[src/rtl/x_edge_finder_if.sv]
// Snapshot-in / edge-result-out handshake bundle for x_edge_finder.
// slave is the finder's view, master is the producer/consumer side.
interface x_edge_finder_if #(
  parameter int P_WIDTH = 256
);
  localparam int PW = $clog2(P_WIDTH);

  logic               i_valid;
  logic               o_ready;
  logic [P_WIDTH-1:0] i_data;
  logic               o_valid;
  logic               i_ready;
  logic [PW-1:0]      o_pos;
  logic               o_found;
  logic               o_rising;

  modport slave (
    input  i_valid, i_data, i_ready,
    output o_ready, o_valid, o_pos, o_found, o_rising
  );

  modport master (
    output i_valid, i_data, i_ready,
    input  o_ready, o_valid, o_pos, o_found, o_rising
  );
endinterface

[src/rtl/x_edge_finder.sv]
// First-transition finder for a delay-line thermometer snapshot, scanned P_SLICE bits per cycle.
// Optional position averaging over 2^P_AVG_LOG2 captures is compiled in with X_EDGE_FINDER_AVG_EN.
//
// state | meaning
// IDLE  | ready for a snapshot, o_ready=1
// SCAN  | walking slices 0..P_WIDTH/P_SLICE-1, one per cycle, fixed length
// OUT   | result held on o_valid until i_ready
module x_edge_finder #(
  parameter int P_WIDTH    = 256,
  parameter int P_SLICE    = 16,
  parameter int P_AVG_LOG2 = 2
) (
  input logic            i_clk,
  input logic            i_rst,
  x_edge_finder_if.slave bus
);
  localparam int PW  = $clog2(P_WIDTH);
  localparam int SW  = $clog2(P_SLICE);
  localparam int NSL = P_WIDTH / P_SLICE;
  localparam int CW  = (NSL > 1) ? $clog2(NSL) : 1;

  generate
    if (P_SLICE < 2 || (P_WIDTH % P_SLICE) != 0 || NSL < 2 || P_AVG_LOG2 < 1) begin : g_bad_param
      $error("x_edge_finder: unsupported parameter combination");
    end
  endgenerate

  typedef enum logic [1:0] {
    IDLE = 2'd0,
    SCAN = 2'd1,
    OUT  = 2'd2
  } state_t;

  state_t state, state_nx;

  logic [P_WIDTH-1:0] data_q;
  logic [CW-1:0]      slice_cnt;
  logic               carry_q;
  logic               hit_q;
  logic [PW-1:0]      hit_pos_q;
  logic               hit_rise_q;

  logic [P_SLICE-1:0] slice;
  logic [P_SLICE-1:0] diff;
  logic               slice_hit;
  logic [SW-1:0]      slice_idx;
  logic               slice_rise;
  logic               last_slice;
  logic               hit_now;
  logic [PW-1:0]      pos_now;
  logic               rise_now;

`ifdef X_EDGE_FINDER_AVG_EN
  localparam int AW = PW + P_AVG_LOG2;
  logic [AW-1:0]         acc_q;
  logic [P_AVG_LOG2-1:0] cap_q;
  logic [AW-1:0]         sum;
  logic                  cap_last;
`endif

  // Data register shifts down one slice per cycle, so the live slice is always the LSBs.
  always_comb begin
    slice      = data_q[P_SLICE-1:0];
    diff       = slice ^ {slice[P_SLICE-2:0], carry_q};
    if (slice_cnt == '0) diff[0] = 1'b0;
    slice_hit  = 1'b0;
    slice_idx  = '0;
    slice_rise = 1'b0;
    for (int i = P_SLICE - 1; i >= 0; i--) begin
      if (diff[i]) begin
        slice_hit  = 1'b1;
        slice_idx  = i[SW-1:0];
        slice_rise = slice[i];
      end
    end
  end

  always_comb begin
    last_slice = (slice_cnt == CW'(NSL - 1));
    hit_now    = hit_q | slice_hit;
    pos_now    = '0;
    rise_now   = 1'b0;
    if (hit_q) begin
      pos_now  = hit_pos_q;
      rise_now = hit_rise_q;
    end else if (slice_hit) begin
      pos_now  = {slice_cnt, slice_idx};
      rise_now = slice_rise;
    end
  end

`ifdef X_EDGE_FINDER_AVG_EN
  always_comb begin
    sum      = acc_q + AW'(pos_now);
    cap_last = (cap_q == '1);
  end
`endif

  always_ff @(posedge i_clk or posedge i_rst) begin
    if (i_rst) state <= IDLE;
    else       state <= state_nx;
  end

  always_comb begin
    state_nx = state;
    case (state)
      IDLE: if (bus.i_valid) state_nx = SCAN;
      SCAN: begin
        if (last_slice) begin
`ifdef X_EDGE_FINDER_AVG_EN
          state_nx = (hit_now && !cap_last) ? IDLE : OUT;
`else
          state_nx = OUT;
`endif
        end
      end
      OUT:  if (bus.i_ready) state_nx = IDLE;
      default: state_nx = IDLE;
    endcase
  end

  assign bus.o_ready = (state == IDLE);
  assign bus.o_valid = (state == OUT);

  always_ff @(posedge i_clk or posedge i_rst) begin
    if (i_rst) begin
      data_q       <= '0;
      slice_cnt    <= '0;
      carry_q      <= 1'b0;
      hit_q        <= 1'b0;
      hit_pos_q    <= '0;
      hit_rise_q   <= 1'b0;
      bus.o_pos    <= '0;
      bus.o_found  <= 1'b0;
      bus.o_rising <= 1'b0;
`ifdef X_EDGE_FINDER_AVG_EN
      acc_q        <= '0;
      cap_q        <= '0;
`endif
    end else begin
      case (state)
        IDLE: begin
          if (bus.i_valid) begin
            data_q     <= bus.i_data;
            slice_cnt  <= '0;
            carry_q    <= 1'b0;
            hit_q      <= 1'b0;
            hit_pos_q  <= '0;
            hit_rise_q <= 1'b0;
          end
        end
        SCAN: begin
          data_q     <= data_q >> P_SLICE;
          carry_q    <= slice[P_SLICE-1];
          slice_cnt  <= slice_cnt + CW'(1);
          hit_q      <= hit_now;
          hit_pos_q  <= pos_now;
          hit_rise_q <= rise_now;
          if (last_slice) begin
`ifdef X_EDGE_FINDER_AVG_EN
            if (!hit_now) begin
              bus.o_pos    <= '0;
              bus.o_found  <= 1'b0;
              bus.o_rising <= 1'b0;
              acc_q        <= '0;
              cap_q        <= '0;
            end else if (!cap_last) begin
              acc_q <= sum;
              cap_q <= cap_q + 1'b1;
            end else begin
              // Truncating mean: drop the low P_AVG_LOG2 bits of the sum.
              bus.o_pos    <= sum[AW-1:P_AVG_LOG2];
              bus.o_found  <= 1'b1;
              bus.o_rising <= rise_now;
              acc_q        <= '0;
              cap_q        <= '0;
            end
`else
            bus.o_pos    <= pos_now;
            bus.o_found  <= hit_now;
            bus.o_rising <= rise_now;
`endif
          end
        end
        default: ;
      endcase
    end
  end
endmodule

[src/flat_wrapper.sv]
// flat-port wrapper written by rule: the top's interface ports become plain ports
module x_edge_finder_flat 
#(
  parameter int P_WIDTH    = 256,
  parameter int P_SLICE    = 16,
  parameter int P_AVG_LOG2 = 2
)
  (i_clk, i_rst, bus_i_valid, bus_i_data, bus_i_ready, bus_o_ready, bus_o_valid, bus_o_pos, bus_o_found, bus_o_rising);
  x_edge_finder_if #(.P_WIDTH(P_WIDTH)) bus_i ();
  input logic i_clk;
  input logic i_rst;
  input wire logic [$bits(bus_i.i_valid)-1:0] bus_i_valid;
  input wire logic [$bits(bus_i.i_data)-1:0] bus_i_data;
  input wire logic [$bits(bus_i.i_ready)-1:0] bus_i_ready;
  output wire logic [$bits(bus_i.o_ready)-1:0] bus_o_ready;
  output wire logic [$bits(bus_i.o_valid)-1:0] bus_o_valid;
  output wire logic [$bits(bus_i.o_pos)-1:0] bus_o_pos;
  output wire logic [$bits(bus_i.o_found)-1:0] bus_o_found;
  output wire logic [$bits(bus_i.o_rising)-1:0] bus_o_rising;
  assign bus_i.i_valid = bus_i_valid;
  assign bus_i.i_data = bus_i_data;
  assign bus_i.i_ready = bus_i_ready;
  assign bus_o_ready = bus_i.o_ready;
  assign bus_o_valid = bus_i.o_valid;
  assign bus_o_pos = bus_i.o_pos;
  assign bus_o_found = bus_i.o_found;
  assign bus_o_rising = bus_i.o_rising;
  x_edge_finder #(.P_WIDTH(P_WIDTH), .P_SLICE(P_SLICE), .P_AVG_LOG2(P_AVG_LOG2)) u_core (.i_clk(i_clk), .i_rst(i_rst), .bus(bus_i));
endmodule
[config.mk]
export PLATFORM = asap7
export DESIGN_NAME = x_edge_finder_flat
export DESIGN_NICKNAME = d
export VERILOG_FILES = /design/src/rtl/x_edge_finder_if.sv /design/src/rtl/x_edge_finder.sv /design/src/flat_wrapper.sv
export SDC_FILE = /design/constraint.sdc
export NUM_CORES = 1
export LEC_CHECK = 0
export BUFFER_PORTS_ARGS = -buffer_cell BUFx4_ASAP7_75t_R
export CAP_MARGIN = 20
export CORE_ASPECT_RATIO = 0.6
export CORE_UTILIZATION = 45
export CORNER = TC
export CTS_CLUSTER_SIZE = 10
export DETAILED_ROUTE_END_ITERATION = 16
export GPL_TIMING_DRIVEN = 0
export PLACE_DENSITY = 0.72
export SYNTH_ARGS = -nofsm -noshare
export SYNTH_HDL_FRONTEND = slang
export SYNTH_SLANG_ARGS = --single-unit
[constraint.sdc]
# times in ps, capacitances in fF
create_clock -name i_clk -period 1170 [get_ports i_clk]
set_input_delay 117 -clock i_clk [delete_from_list [all_inputs] [get_ports i_clk]]
set_output_delay 117 -clock i_clk [all_outputs]
set_load 0.5 [all_outputs]
## Word-level counts from Yosys, hierarchy flattened

Cells that the tools add are included.

| word-level totals | value |
|---|---|
| register bits | 283 |
| output and inout port bits | 12 |

| cells by class | value |
|---|---|
| $add $sub $neg | 1 |
| equality and inequality tests | 6 |
| muxes and demuxes | 67 |
| bitwise gates (word level) | 2 |
| reductions and logical operators | 6 |

Operator list:

| kind | count |
|---|---|
| $pmux W256 S2 | 1 |
| $mux W256 | 1 |
| $mux W4 | 17 |
| $mux W1 | 36 |
| $mux W8 | 3 |
| $pmux W8 S2 | 1 |
| $xor A16 B16 Y16 | 1 |
| $pmux W4 S2 | 1 |
| $mux W2 | 3 |
| $pmux W1 S2 | 3 |
| $pmux W2 S3 | 1 |
| $add A4 B1 Y4 const B | 1 |
| $eq A4 B4 Y1 const B | 1 |
| $logic_not A4 Y1 | 1 |
| $ne A2 B2 Y1 const B | 2 |
| $reduce_and A2 Y1 | 2 |
| $reduce_and A3 Y1 | 1 |
| $eq A2 B1 Y1 const B | 1 |
| $eq A2 B2 Y1 const B | 1 |
| $logic_not A2 Y1 | 1 |
| $ne A2 B1 Y1 const B | 1 |
| $reduce_bool A2 Y1 | 1 |
| $or A1 B1 Y1 | 1 |

## Longest topological paths before layout

Gate-level depths: netlist (run 1).

| logic depth | value |
|---|---|
| depth in word-level cells | 20 |
| depth in mapped cells | 8 |
| gate-level depth less buffers | 6 |

## Least setup slack after synthesis (run 1)

No wires, ideal clock.

| path | value |
|---|---|
| path type | input to register |
| start | input bus_i_valid |
| end | register u_core.data_q[10] |
| library setup time | 27.1 ps |
| arrival | 311.1 ps |
| setup slack | 831.8 ps |
| stages on the path | 7 |
| path buffers | 4 |
| path through | BUFx2 > OA21x2 > BUFx2 > BUFx2 > BUFx2 > OA211x2 > AOI21x1 |

| on the way | value |
|---|---|
| cells in the longest elaborated chain, start to end | 2 |

Ends and longest elaborated chain:

| what | line | RTL |
|---|---|---|
| start: declaration | flat_wrapper.sv:12 | `input wire logic [$bits(bus_i.i_valid)-1:0] bus_i_valid;` |
| $ne A2 B2 Y1 (no line) | -- |  |
| $reduce_and A2 Y1 (no line) | -- |  |
| end signal: assignment | x_edge_finder.sv:144 | `data_q <= bus.i_data;` |
| end signal: assignment | x_edge_finder.sv:153 | `data_q <= data_q >> P_SLICE;` |
| end: declaration | x_edge_finder.sv:36 | `logic [P_WIDTH-1:0] data_q;` |

Every way passes these cells.
A chain may end at the register's enable or synchronous reset.

## Worst setup path after layout (run 1)

| path | value |
|---|---|
| start | register u_core.state[1] |
| end | output bus_o_ready |

| on the way | value |
|---|---|
| cells in the longest elaborated chain, start to end | 1 |

Ends and longest elaborated chain:

| what | line | RTL |
|---|---|---|
| start: declaration | x_edge_finder.sv:34 | `state_t state, state_nx;` |
| start signal: assignment | x_edge_finder.sv:101 | `else state <= state_nx;` |
| $logic_not A2 Y1 | x_edge_finder.sv:122 | `assign bus.o_ready = (state == IDLE);` |
| end: declaration | flat_wrapper.sv:15 | `output wire logic [$bits(bus_i.o_ready)-1:0] bus_o_ready;` |

Every way passes these cells.

==> metrics.md, run 1 <==
| Metric | Value |
|---|---|
| Setup TNS | 0 ps |
| Global-route wire length before repair | slightly above 8000 µm |
| Worst path top cell family by delay | buffers and inverters |
| Final hold slack | approximately 47 ps |
| Clk_skew | approximately 9.2 ps |
| Synthesized flop and latch total | between 200 and 300 |
| CP Data Arrival Time | roughly 280 ps |
| TritonCTS Sinks | about 280 |
| Total wire length | approximately 5500 µm |
| Most common flop cell mapped by yosys | DFFASRHQNx1 |
| Synth area leader | DFFASRHQNx1 |
| Buf/Inv on CP | 3 |
| Place WS | roughly 800 ps |
| Peak supply drop | a little over 2 mV |
| Post-route ant nets | 0 |
| Mapped Area | ~210 µm² |
| Die height | ~19 µm |
| Fmax | 2500 MHz |
| Pins over their slew limit | 0 |
| CTS tree | built |
| Hold buffer count at CTS | 0 |
| Register area share after synthesis | about half |
| Core ar. | around 470 µm² |
| Slew margin rel. | a little under 70% |
| PwrDens | 7160 mW/mm² |
| Most frequent cells after synthesis | DFFASRHQNx1, AOI21x1, NAND2x1 |
| Outcome | completed |
| R2R Path End | u_core.data_q[238] |
| Crit-path slowest cell | DFFASRHQNx1 |
| Syn. warnings | 1 |
| Fin cells | 2081 |
| Postcts setup bufs | 0 |
| Total GRT Usage | 11.5% |
| Routed len/inst | between 2 and 3 µm |
| Site row count | slightly above 60 |
| Max Cap Viol | 0 |
| Final hold viol count | 0 |
| Initial core utilization | 45.4% |
| Setup ws final | 770 ps |
| Pre-Repair DR Iteration Count | 4 |
| Largest net degree at the start of global routing | 64 |
| CP startpoint kind | flop |
| Full die area | 568 µm² |
| Crit Path Category | flop to output port |
| GRT Residual Overflow | 0 |
| Post-synth ARST share | 100% |
| H-Tree Depth | 2 |
| Area delta synth->final | 27.1% |
| Final core occ | slightly below 60% |
| Post-Synthesis Cells | between 1k and 1.5k |
| Final-report setup violation count | 0 |
| FILL cells | ~2.4k |
| Worst hold path type | input pin to async pin |
| Share of cells above drive strength 1 | between 30% and 40% |
| Root buffer cell | BUFx8 |
| Via count of the first global-routing pass | around 15k |
| Unrepaired setup endpoints after global routing | no |
| # port buffers | 270 |
| CP Capture Type | output port |
| Nets | ~2.2k |
| Leakage power | 187 nW |
| Placed wire-length estimate | around 4300 µm |
| Clock transition at path regs | around 11 ps |
| Iter 0 DRT Violations | 544 |
| DRC errors left | 0 |
| Antenna diodes | 0 |
| Vias per inst | between 7 and 8 |
| Post-synth cell types | 33 |
| CP required | around 1100 ps |
| Most numerous cell in the Yosys netlist | DFFASRHQNx1 |
| Placed Cells | 2043 |
| Mean Syn Cell Area | between 0.15 and 0.2 µm² |
| CP peak stage delay | ~53 ps |
| RR Startpoint | u_core.state[0] |
| Final period util | about a third |
| IO Count | around 270 |
| Post-synth top area share | 50.3% |
| Total CTS buffers | 34 |
| Actual slew at the worst max-slew pin | 102 ps |
| Die W | ~30 µm |
| Crit-path cells | BUFx2 -> AND2x2 -> BUFx2 -> BUFx4 |
| Highest net fanout along the worst path | 10 |
| Number of gates resized after CTS | 0 |
| CTS max path bufs | 3 |
| Routed vias | between 15k and 20k |
| Most frequent CP cell | BUFx2 |
| R2R Setup Slk | 836 ps |
| Clock latency on the worst-skew pair | between 80 and 90 ps |
| Leading post-synthesis cells by cell area | DFFASRHQNx1, AOI21x1, OA211x2 |
| Reg2reg path depth | 7 |
| Minimum clock period | roughly 400 ps |
| Final RePlAce weighted congestion | ~0.57 |
## cells by family after synthesis
logic type             synth area share [%]
flip-flops                             50.3
XOR/XNOR                              0.451
AND/OR/NAND/NOR                        12.5
other                                0.0205
buffers and inverters                  5.67
AO/OA/AOI/OAI                          31.1
## per-layer routing
metal / vias up / share of wire, % / routed length (µm) / global-route usage, %
M7: - / 0 / 0 / 0
M6: 0 / 0 / 0 / 0
M5: 0 / 4.7 / 256 / 3.32
M4: 245 / 13 / 701 / 3.27
M3: 1359 / 45 / 2490 / 21.2
M2: 9240 / 37 / 2020 / 28.9
M1: 5625 / - / - / -
## placed cells by master (no fill, tap or decap)
cell type    count
NOR3x1           3
NAND2x2          1
AO222x2          1
BUFx2          121
XNOR2x2          2
AO221x1          1
BUFx4          270
AO21x1          12
AND3x1           8
BUFx8            5
AOI22x1          2
NOR2x1          10
DFFASRHQNx1    283
BUFx6f           3
INVx6            1
OAI21x1          7
AOI21x1        248
OAI22x1         15
NAND2x1        248
BUFx24           4
AO32x1          17
OA211x2        245
INVx4            1
BUFx3            8
OR3x2            1
OR2x2            8
INVx1           41
BUFx16f         33
TIEHIx1        283
BUFx4f           2
OR3x1            7
INVx2            1
AND4x1           3
AND5x2           1
AOI211x1         2
OA21x2          17
AND2x2           2
XOR2x2           4
AND5x1           4
## power breakdown
part	switching [mW]	internal, mW	leakage [nW]
Combinational	0.537	0.475	120
Sequential	0.108	0.502	48.8
Clock	0.117	0.201	17.7
Total	0.762	1.18	187
## flip-flops by register name, indices dropped and copies added, names as in the netlist
register / flops
u_core.bus.o_found: 1
u_core.bus.o_pos: 8
u_core.bus.o_rising: 1
u_core.carry_q: 1
u_core.data_q: 256
u_core.hit_pos_q: 8
u_core.hit_q: 1
u_core.hit_rise_q: 1
u_core.slice_cnt: 4
u_core.state: 2
## stage by stage
| stage | total power [mW] | instance area (µm²) |
|---|---|---|
| floorplan | 1.46 | 225 |
| global placement | 1.61 | 258 |
| detailed placement | 1.62 | 260 |
| CTS | 1.94 | 271 |
| global route | 2.01 | 271 |
| finish | 1.94 | 271 |
## worst max path at each step
stage,start,endpoint,slack [ps],cells after the start
after global routing,u_core.state[1],bus_o_ready,761,4
after detailed placement,bus_i_valid,u_core.data_q[237],781,7
after floorplan,i_rst,u_core.bus.o_found,270,1
final,u_core.state[1],bus_o_ready,770,4
after CTS,u_core.state[1],bus_o_ready,768,4
after global placement,i_rst,u_core.data_q[142],37,2
## worst reg2reg max path, stage delays in order (launching register included)
cell and delay, ps:
DFFASRHQNx1 69, INVx2 26, OA21x2 30, BUFx2 32, BUFx2 45, BUFx2 41
OA211x2 52, AOI21x1 15
## final cells by class
type | count | area (µm²) | area share, %
clock buffers | 37 | 11.1 | 4.11
well taps | 156 | 4.55 | 1.68
multi-input cells | 869 | 93.7 | 34.6
repair buffers | 275 | 29.6 | 10.9
clock inverters | 1 | 0.117 | 0.0430
plain buffers | 134 | 10.2 | 3.76
flip-flops and latches | 283 | 107 | 39.6
tie cells | 283 | 12.4 | 4.57
inverters | 43 | 1.94 | 0.716
(Power assumes the default switching activity.)
==> inputs of run 2 (changes only) <==
clock period = 400 ps   (was 1170 ps; I/O delays follow)
==> metrics.md, run 2 (synthesis results as in run 1) <==
| Metric | Value |
|---|---|
| Worst Hold End | u_core.data_q[43] |
| CP required | 465 ps (-588 ps) |
| Reg2reg path depth | 7 (unchanged) |
| Number of gates resized after CTS | 0 (unchanged) |
| Place WS | 62.1 ps (-719 ps) |
| Leakage power | 189 nW (+1.2%) |
| Global-route wire length before repair | 8360 µm (+1.4%) |
| RR Startpoint | u_core.state[0] |
| Full die area | 568 µm² (unchanged) |
| Highest net fanout along the worst path | 10 (unchanged) |
| IO Count | 272 (unchanged) |
| CP Capture Type | flop |
| Total wire length | 5520 µm (+0.97%) |
| Routed vias | 16.7k (+1.5%) |
| Crit-path slowest cell | DFFASRHQNx1 |
| Final hold slack | 2.66 ps (-44.4 ps) |
| Die W | 30.1 µm (unchanged) |
| Hold Path Stages | 4 |
| Commonest cells after routing, fill and taps aside | DFFASRHQNx1, TIEHIx1, BUFx4 |
| Most frequent CP cell | BUFx2 |
| M2 usage | 29.1% (+0.19 points) |
| Slew margin rel. | 31.3% (-37 points) |
| Max Cap Viol | 0 (unchanged) |
| Pre-Repair DR Iteration Count | 4 (unchanged) |
| CP startpoint kind | flop |
| CTS tree | built |
| Initial core utilization | 45.4% (unchanged) |
| Clock latency on the worst-skew pair | 88 ps (about the same) |
| Setup ws final | 62.4 ps (-707 ps) |
| CTS max path bufs | 3 (unchanged) |
| Vias per inst | 7.83 (-1.1%) |
| H-Tree Depth | 2 (unchanged) |
| PwrDens | 20600 mW/mm² (+190%) |
| Final RePlAce weighted congestion | 0.576 (+1.3%) |
| DRC errors left | 0 (unchanged) |
| Area delta synth->final | 28.5% |
| Hold buffer count at CTS | 49 (+49) |
| Peak supply drop | 6.23 mV (+200%) |
| Core ar. | 469 µm² (unchanged) |
| Die height | 18.9 µm (unchanged) |
| Final period util | between 80% and 90% |
| Clk_skew | 8.53 ps (-0.710 ps) |
| Postcts setup bufs | 0 (unchanged) |
| M4 Routed Length | 691 µm (-1.4%) |
| M3 Wirelength | 2540 µm (+2.3%) |
| Total CTS buffers | 34 (unchanged) |
| Site row count | 62 (unchanged) |
| Largest net degree at the start of global routing | 94 (+47%) |
| Actual slew at the worst max-slew pin | 220 ps (+118 ps) |
| Total GRT Usage | 11.6% (+0.16 points) |
| GRT Residual Overflow | 0 (unchanged) |
| Share of cells above drive strength 1 | 39.7% (+1.7 points) |
| CP peak stage delay | 68 ps (+15 ps) |
| Outcome | completed |
| Most flop-heavy register | u_core.data_q |
| Routed len/inst | 2.59 µm (-1.6%) |
| TritonCTS Sinks | 283 (unchanged) |
| Clock transition at path regs | 12 ps (about the same) |
| Pins over their slew limit | 0 (unchanged) |
| R2R Setup Slk | 62 ps (-774 ps) |
| Number of flip-flops in the largest register | 256 (unchanged) |
| Unrepaired setup endpoints after global routing | no |
| Final hold viol count | 0 (unchanged) |
| Beginning of the worst hold path | bus_i_data[43] |
| Crit-path cells | INVx2 -> OA21x2 -> BUFx2 -> BUFx2 -> BUFx2 -> OA211x2 -> AOI21x1 |
| Crit Path Category | flop to flop |
| Final-report setup violation count | 0 (unchanged) |
| Worst hold path type | input pin to flop |
| Nets | 2238 (+2.5%) |
| Fmax | 2960 MHz |
| Via count of the first global-routing pass | 15.1k (+1.1%) |
| M4 Use GR | 3.02% (-0.25 points) |
| Iter 0 DRT Violations | 539 (-0.92%) |
| Root buffer cell | BUFx8 |
| R2R Path End | u_core.data_q[238] |
| Top Usage Layer GRT | M2 |
| M3 Use GR | 21.7% (+0.50 points) |
| M2 wire length | 2010 µm (-0.84%) |
| Minimum clock period | approximately 340 ps |
| Regs by FF count | u_core.data_q (256), u_core.bus.o_pos (8), u_core.hit_pos_q (8) |
| CP Data Arrival Time | 403 ps (+119 ps) |
| Post-route ant nets | 0 (unchanged) |
| Placed wire-length estimate | 4300 µm (about the same) |
| # port buffers | 270 (unchanged) |
| Antenna diodes | 0 (unchanged) |
run 2: cell count changes in the layout (fill, tap and decap cells not counted):
cell / before / now
INVx8: 0 / 2
INVx4: 1 / 0
BUFx16f: 33 / 30
BUFx2: 121 / 178
BUFx24: 4 / 3
run 2: worst max path at each step:
| stage | from | end | slack [ps] | cells after the start |
|---|---|---|---|---|
| 3_3_place_gp | i_rst | u_core.data_q[91] | -34 | 2 |
| 6_report | u_core.state[0] | u_core.data_q[238] | 62 | 7 |
| 2_1_floorplan | u_core.data_q[10] | u_core.hit_pos_q[4] | 106 | 7 |
| 4_1_cts | u_core.state[0] | u_core.data_q[238] | 65 | 7 |
| 3_5_place_dp | u_core.state[0] | u_core.data_q[238] | 62 | 7 |
| 5_1_grt | u_core.state[0] | u_core.data_q[238] | 54 | 7 |
run 2: stage by stage:
| stage | instances | instance area [µm²] | TNS, ps | total power, mW | util [%] |
|---|---|---|---|---|---|
| finish | 2135 | 274 | 0 | 5.66 | 58.4 |
| floorplan | 1612 | 226 | 0 | 4.25 | - |
| CTS | 2127 | 273 | 0 | 5.65 | 58.3 |
| global placement | 2038 | 258 | -3110 | 4.69 | 54.9 |
| detailed placement | 2041 | 259 | 0 | 4.74 | 55.2 |
| global route | 2135 | 274 | 0 | 5.85 | 58.4 |
run 2: where the power goes:
group | total [mW] | switching (mW) | internal, mW
combinational | 2.97 | 1.57 | 1.40
clock | 0.898 | 0.342 | 0.556
sequential | 1.79 | 0.318 | 1.47
total | 5.66 | 2.23 | 3.42
run 2: routing by layer:
metal | vias up | part of all wire (%)
M7 | - | 0
M6 | 0 | 0
M5 | 0 | 5.0
M4 | 262 | 13
M3 | 1428 | 46
M2 | 9289 | 36
M1 | 5734 | -
run 2: area by class of cell:
class | instances | area [µm²]
Inverter | 43 | 2.00
Tap cell | 156 | 4.55
Multi-Input combinational cell | 869 | 93.7
Clock inverter | 2 | 0.262
Fill cell | 2326 | 195
Sequential cell | 283 | 107
Clock buffer | 35 | 10.5
Tie cell | 283 | 12.4
Buffer | 134 | 10.2
Timing Repair Buffer | 330 | 33.0
run 2: critical path, delay by kind of cell (launching register included):
kind                   cells  cell delay (ps)
AO/OA/AOI/OAI              3               95
buffers and inverters      4              141
flip-flops                 1               68
==> inputs of run 3 (changes only) <==
PLACE_DENSITY = 0.75   (was 0.72)
clock period = 290 ps   (was 400 ps; I/O delays follow)
==> metrics.md, run 3 (synthesis results as in run 1) <==
| Metric | Value |
|---|---|
| Outcome | complete, but fails checks |
| Failing checks | negative setup slack |
| Top Usage Layer GRT | M2 |
| Antenna diodes | 0 (unchanged) |
| Unrepaired setup endpoints after global routing | yes |
| Iter 0 DRT Violations | 549 (+1.9%) |
| Slew margin rel. | 29.1% (-2.2 points) |
| M3 Use GR | 23.3% (+1.6 points) |
| Die height | 18.9 µm (unchanged) |
| Area after DPL | 259 µm² (-0.17%) |
| # port buffers | 270 (unchanged) |
| Clock transition at path regs | 11 ps (about the same) |
| Area delta synth->final | 38.2% |
| Most flop-heavy register | u_core.data_q |
| Number of flip-flops in the largest register | 256 (unchanged) |
| Final Power | 8.05 mW (+42%) |
| Full die area | 568 µm² (unchanged) |
| Site row count | 62 (unchanged) |
| Routed len/inst | 2.40 µm (-7.2%) |
| Worst hold path type | input pin to flop |
| Final core occ | 62.8% (+4.4 points) |
| Placed wire-length estimate | 4220 µm (-1.7%) |
| Pins over their slew limit | 0 (unchanged) |
| Total wire length | 5730 µm (+3.9%) |
| R2R Path End | u_core.hit_pos_q[4] |
| H-Tree Depth | 2 (unchanged) |
| Final-report setup violation count | 8 (+8) |
| Worst Hold End | u_core.state[1] |
| Total CTS buffers | 34 (unchanged) |
| CP Capture Type | flop |
| Minimum clock period | 295 ps (-43.0 ps) |
| Commonest non-fill, non-tap cell in the layout | BUFx2 |
| Regs by FF count | u_core.data_q (256), u_core.bus.o_pos (8), u_core.hit_pos_q (8) |
| Peak supply drop | 8.74 mV (+40%) |
| Fmax | 3390 MHz (+15%) |
| Clk_skew | 8.64 ps (+0.102 ps) |
| CP Data Arrival Time | 359 ps (-44 ps) |
| Beginning of the worst hold path | bus_i_ready |
| Root buffer cell | BUFx8 |
| Setup ws final | -4.63 ps (-67.0 ps) |
| Place WS | -43.5 ps (-106 ps) |
| Die W | 30.1 µm (unchanged) |
| Nets | 2492 (+11%) |
| Via count of the first global-routing pass | 16.5k (+9.1%) |
| CP startpoint kind | flop |
| Actual slew at the worst max-slew pin | 227 ps (+7.12 ps) |
| Final period util | 102% (+17 points) |
| Final RePlAce weighted congestion | 0.581 (+0.82%) |
| Largest net degree at the start of global routing | 102 (+8.5%) |
| Core ar. | 469 µm² (unchanged) |
| Highest net fanout along the worst path | 5 (-5) |
| Share of cells above drive strength 1 | 46.6% (+6.9 points) |
| Final hold viol count | 0 (unchanged) |
| Crit Path Category | flop to flop |
| Initial core utilization | 45.4% (unchanged) |
| Post-route cell area | 295 µm² (+7.6%) |
| Commonest cells after routing, fill and taps aside | BUFx2, DFFASRHQNx1, TIEHIx1 |
| TritonCTS Sinks | 283 (unchanged) |
| DRC errors left | 0 (unchanged) |
| CTS max path bufs | 3 (unchanged) |
| Total GRT Usage | 12.0% (+0.38 points) |
| IO Count | 272 (unchanged) |
| GRT Residual Overflow | 0 (unchanged) |
| Clock latency on the worst-skew pair | 87 ps (about the same) |
| Reg2reg path depth | 7 (unchanged) |
| Vias per inst | 7.47 (-4.6%) |
| Routed vias | 17.9k (+6.8%) |
| RR Startpoint | u_core.data_q[10] |
| Leakage power | 212 nW (+12%) |
| Pre-Repair DR Iteration Count | 4 (unchanged) |
| Global-route wire length before repair | 8750 µm (+4.6%) |
| Post-route ant nets | 0 (unchanged) |
| CTS tree | built |
| M4 Use GR | 2.55% (-0.47 points) |
| PwrDens | 27300 mW/mm² (+32%) |
| R2R Setup Slk | -5 ps (-67 ps) |
| Max Cap Viol | 0 (unchanged) |
| M2 usage | 29.6% (+0.44 points) |
| CP required | 354 ps (-111 ps) |
| Hold Path Stages | 5 (+1) |
[run 3: cell count changes in the layout (fill, tap and decap cells not counted)]
cell     change
BUFx2      +185
BUFx24       -1
BUFx3       +47
BUFx16f      +2
BUFx4f      +11
BUFx6f      +12
INVx8        -1
[run 3: timing repair]
item,in CTS,in global routing
gates resized for setup,39,28
setup buffers,16,19
cloned,0,0
hold buffers,283,0
setup endpoints to repair,246,157
hold endpoints to repair,354,0
pin swaps,5,11
[run 3: worst max path at each step]
stage,endpoint,slack [ps],start,cells past startpoint
after floorplan,u_core.hit_pos_q[4],3,u_core.data_q[7],8
after global placement,u_core.data_q[10],-127,i_rst,2
after detailed placement,u_core.data_q[238],-43,u_core.state[0],7
after CTS,u_core.hit_pos_q[5],-4,u_core.data_q[10],7
after global routing,u_core.hit_pos_q[4],-9,u_core.data_q[10],7
final,u_core.hit_pos_q[4],-5,u_core.data_q[10],7
[run 3: stage by stage]
| stage | TNS (ps) | cells | hold WS, ps |
|---|---|---|---|
| 2_1_floorplan | 0 | 1612 | 39.1 |
| 3_3_place_gp | -33124 | 2038 | 55.4 |
| 3_5_place_dp | -5995 | 2040 | 56.5 |
| 4_1_cts | -12.7 | 2375 | 1.83 |
| 5_1_grt | -73.9 | 2390 | 2.80 |
| 6_report | -21.2 | 2390 | 5.17 |
[run 3: power breakdown]
group / switching [mW] / leakage [nW] / internal (mW)
registers: 0.435 / 48.8 / 2.03
clock network: 0.472 / 17.7 / 0.810
logic: 2.22 / 146 / 2.09
[run 3: metal layers]
| metal | wire [µm] | vias up | part of all wire, % |
|---|---|---|---|
| M1 | - | 6243 | - |
| M2 | 2010 | 9885 | 35 |
| M3 | 2710 | 1450 | 47 |
| M4 | 725 | 275 | 13 |
| M5 | 287 | 0 | 5.0 |
| M6 | 0 | 0 | 0 |
| M7 | 0 | - | 0 |
[run 3: critical path, cell delays in order, from the launching register on]
cell,delay (ps)
DFFASRHQNx1,77
AND5x2,40
AO21x1,22
AND2x2,23
AND4x1,20
BUFx6f,21
OR3x2,45
OAI22x1,19
[run 3: final cells by class]
cell class	instances	area, µm²
Tie cell	283	12.4
Sequential cell	283	107
Fill cell	2199	175
Clock inverter	1	0.117
Inverter	43	2.00
Clock buffer	37	11.1
Multi-Input combinational cell	869	93.7
Timing Repair Buffer	590	52.4
Buffer	128	11.1
Tap cell	156	4.55
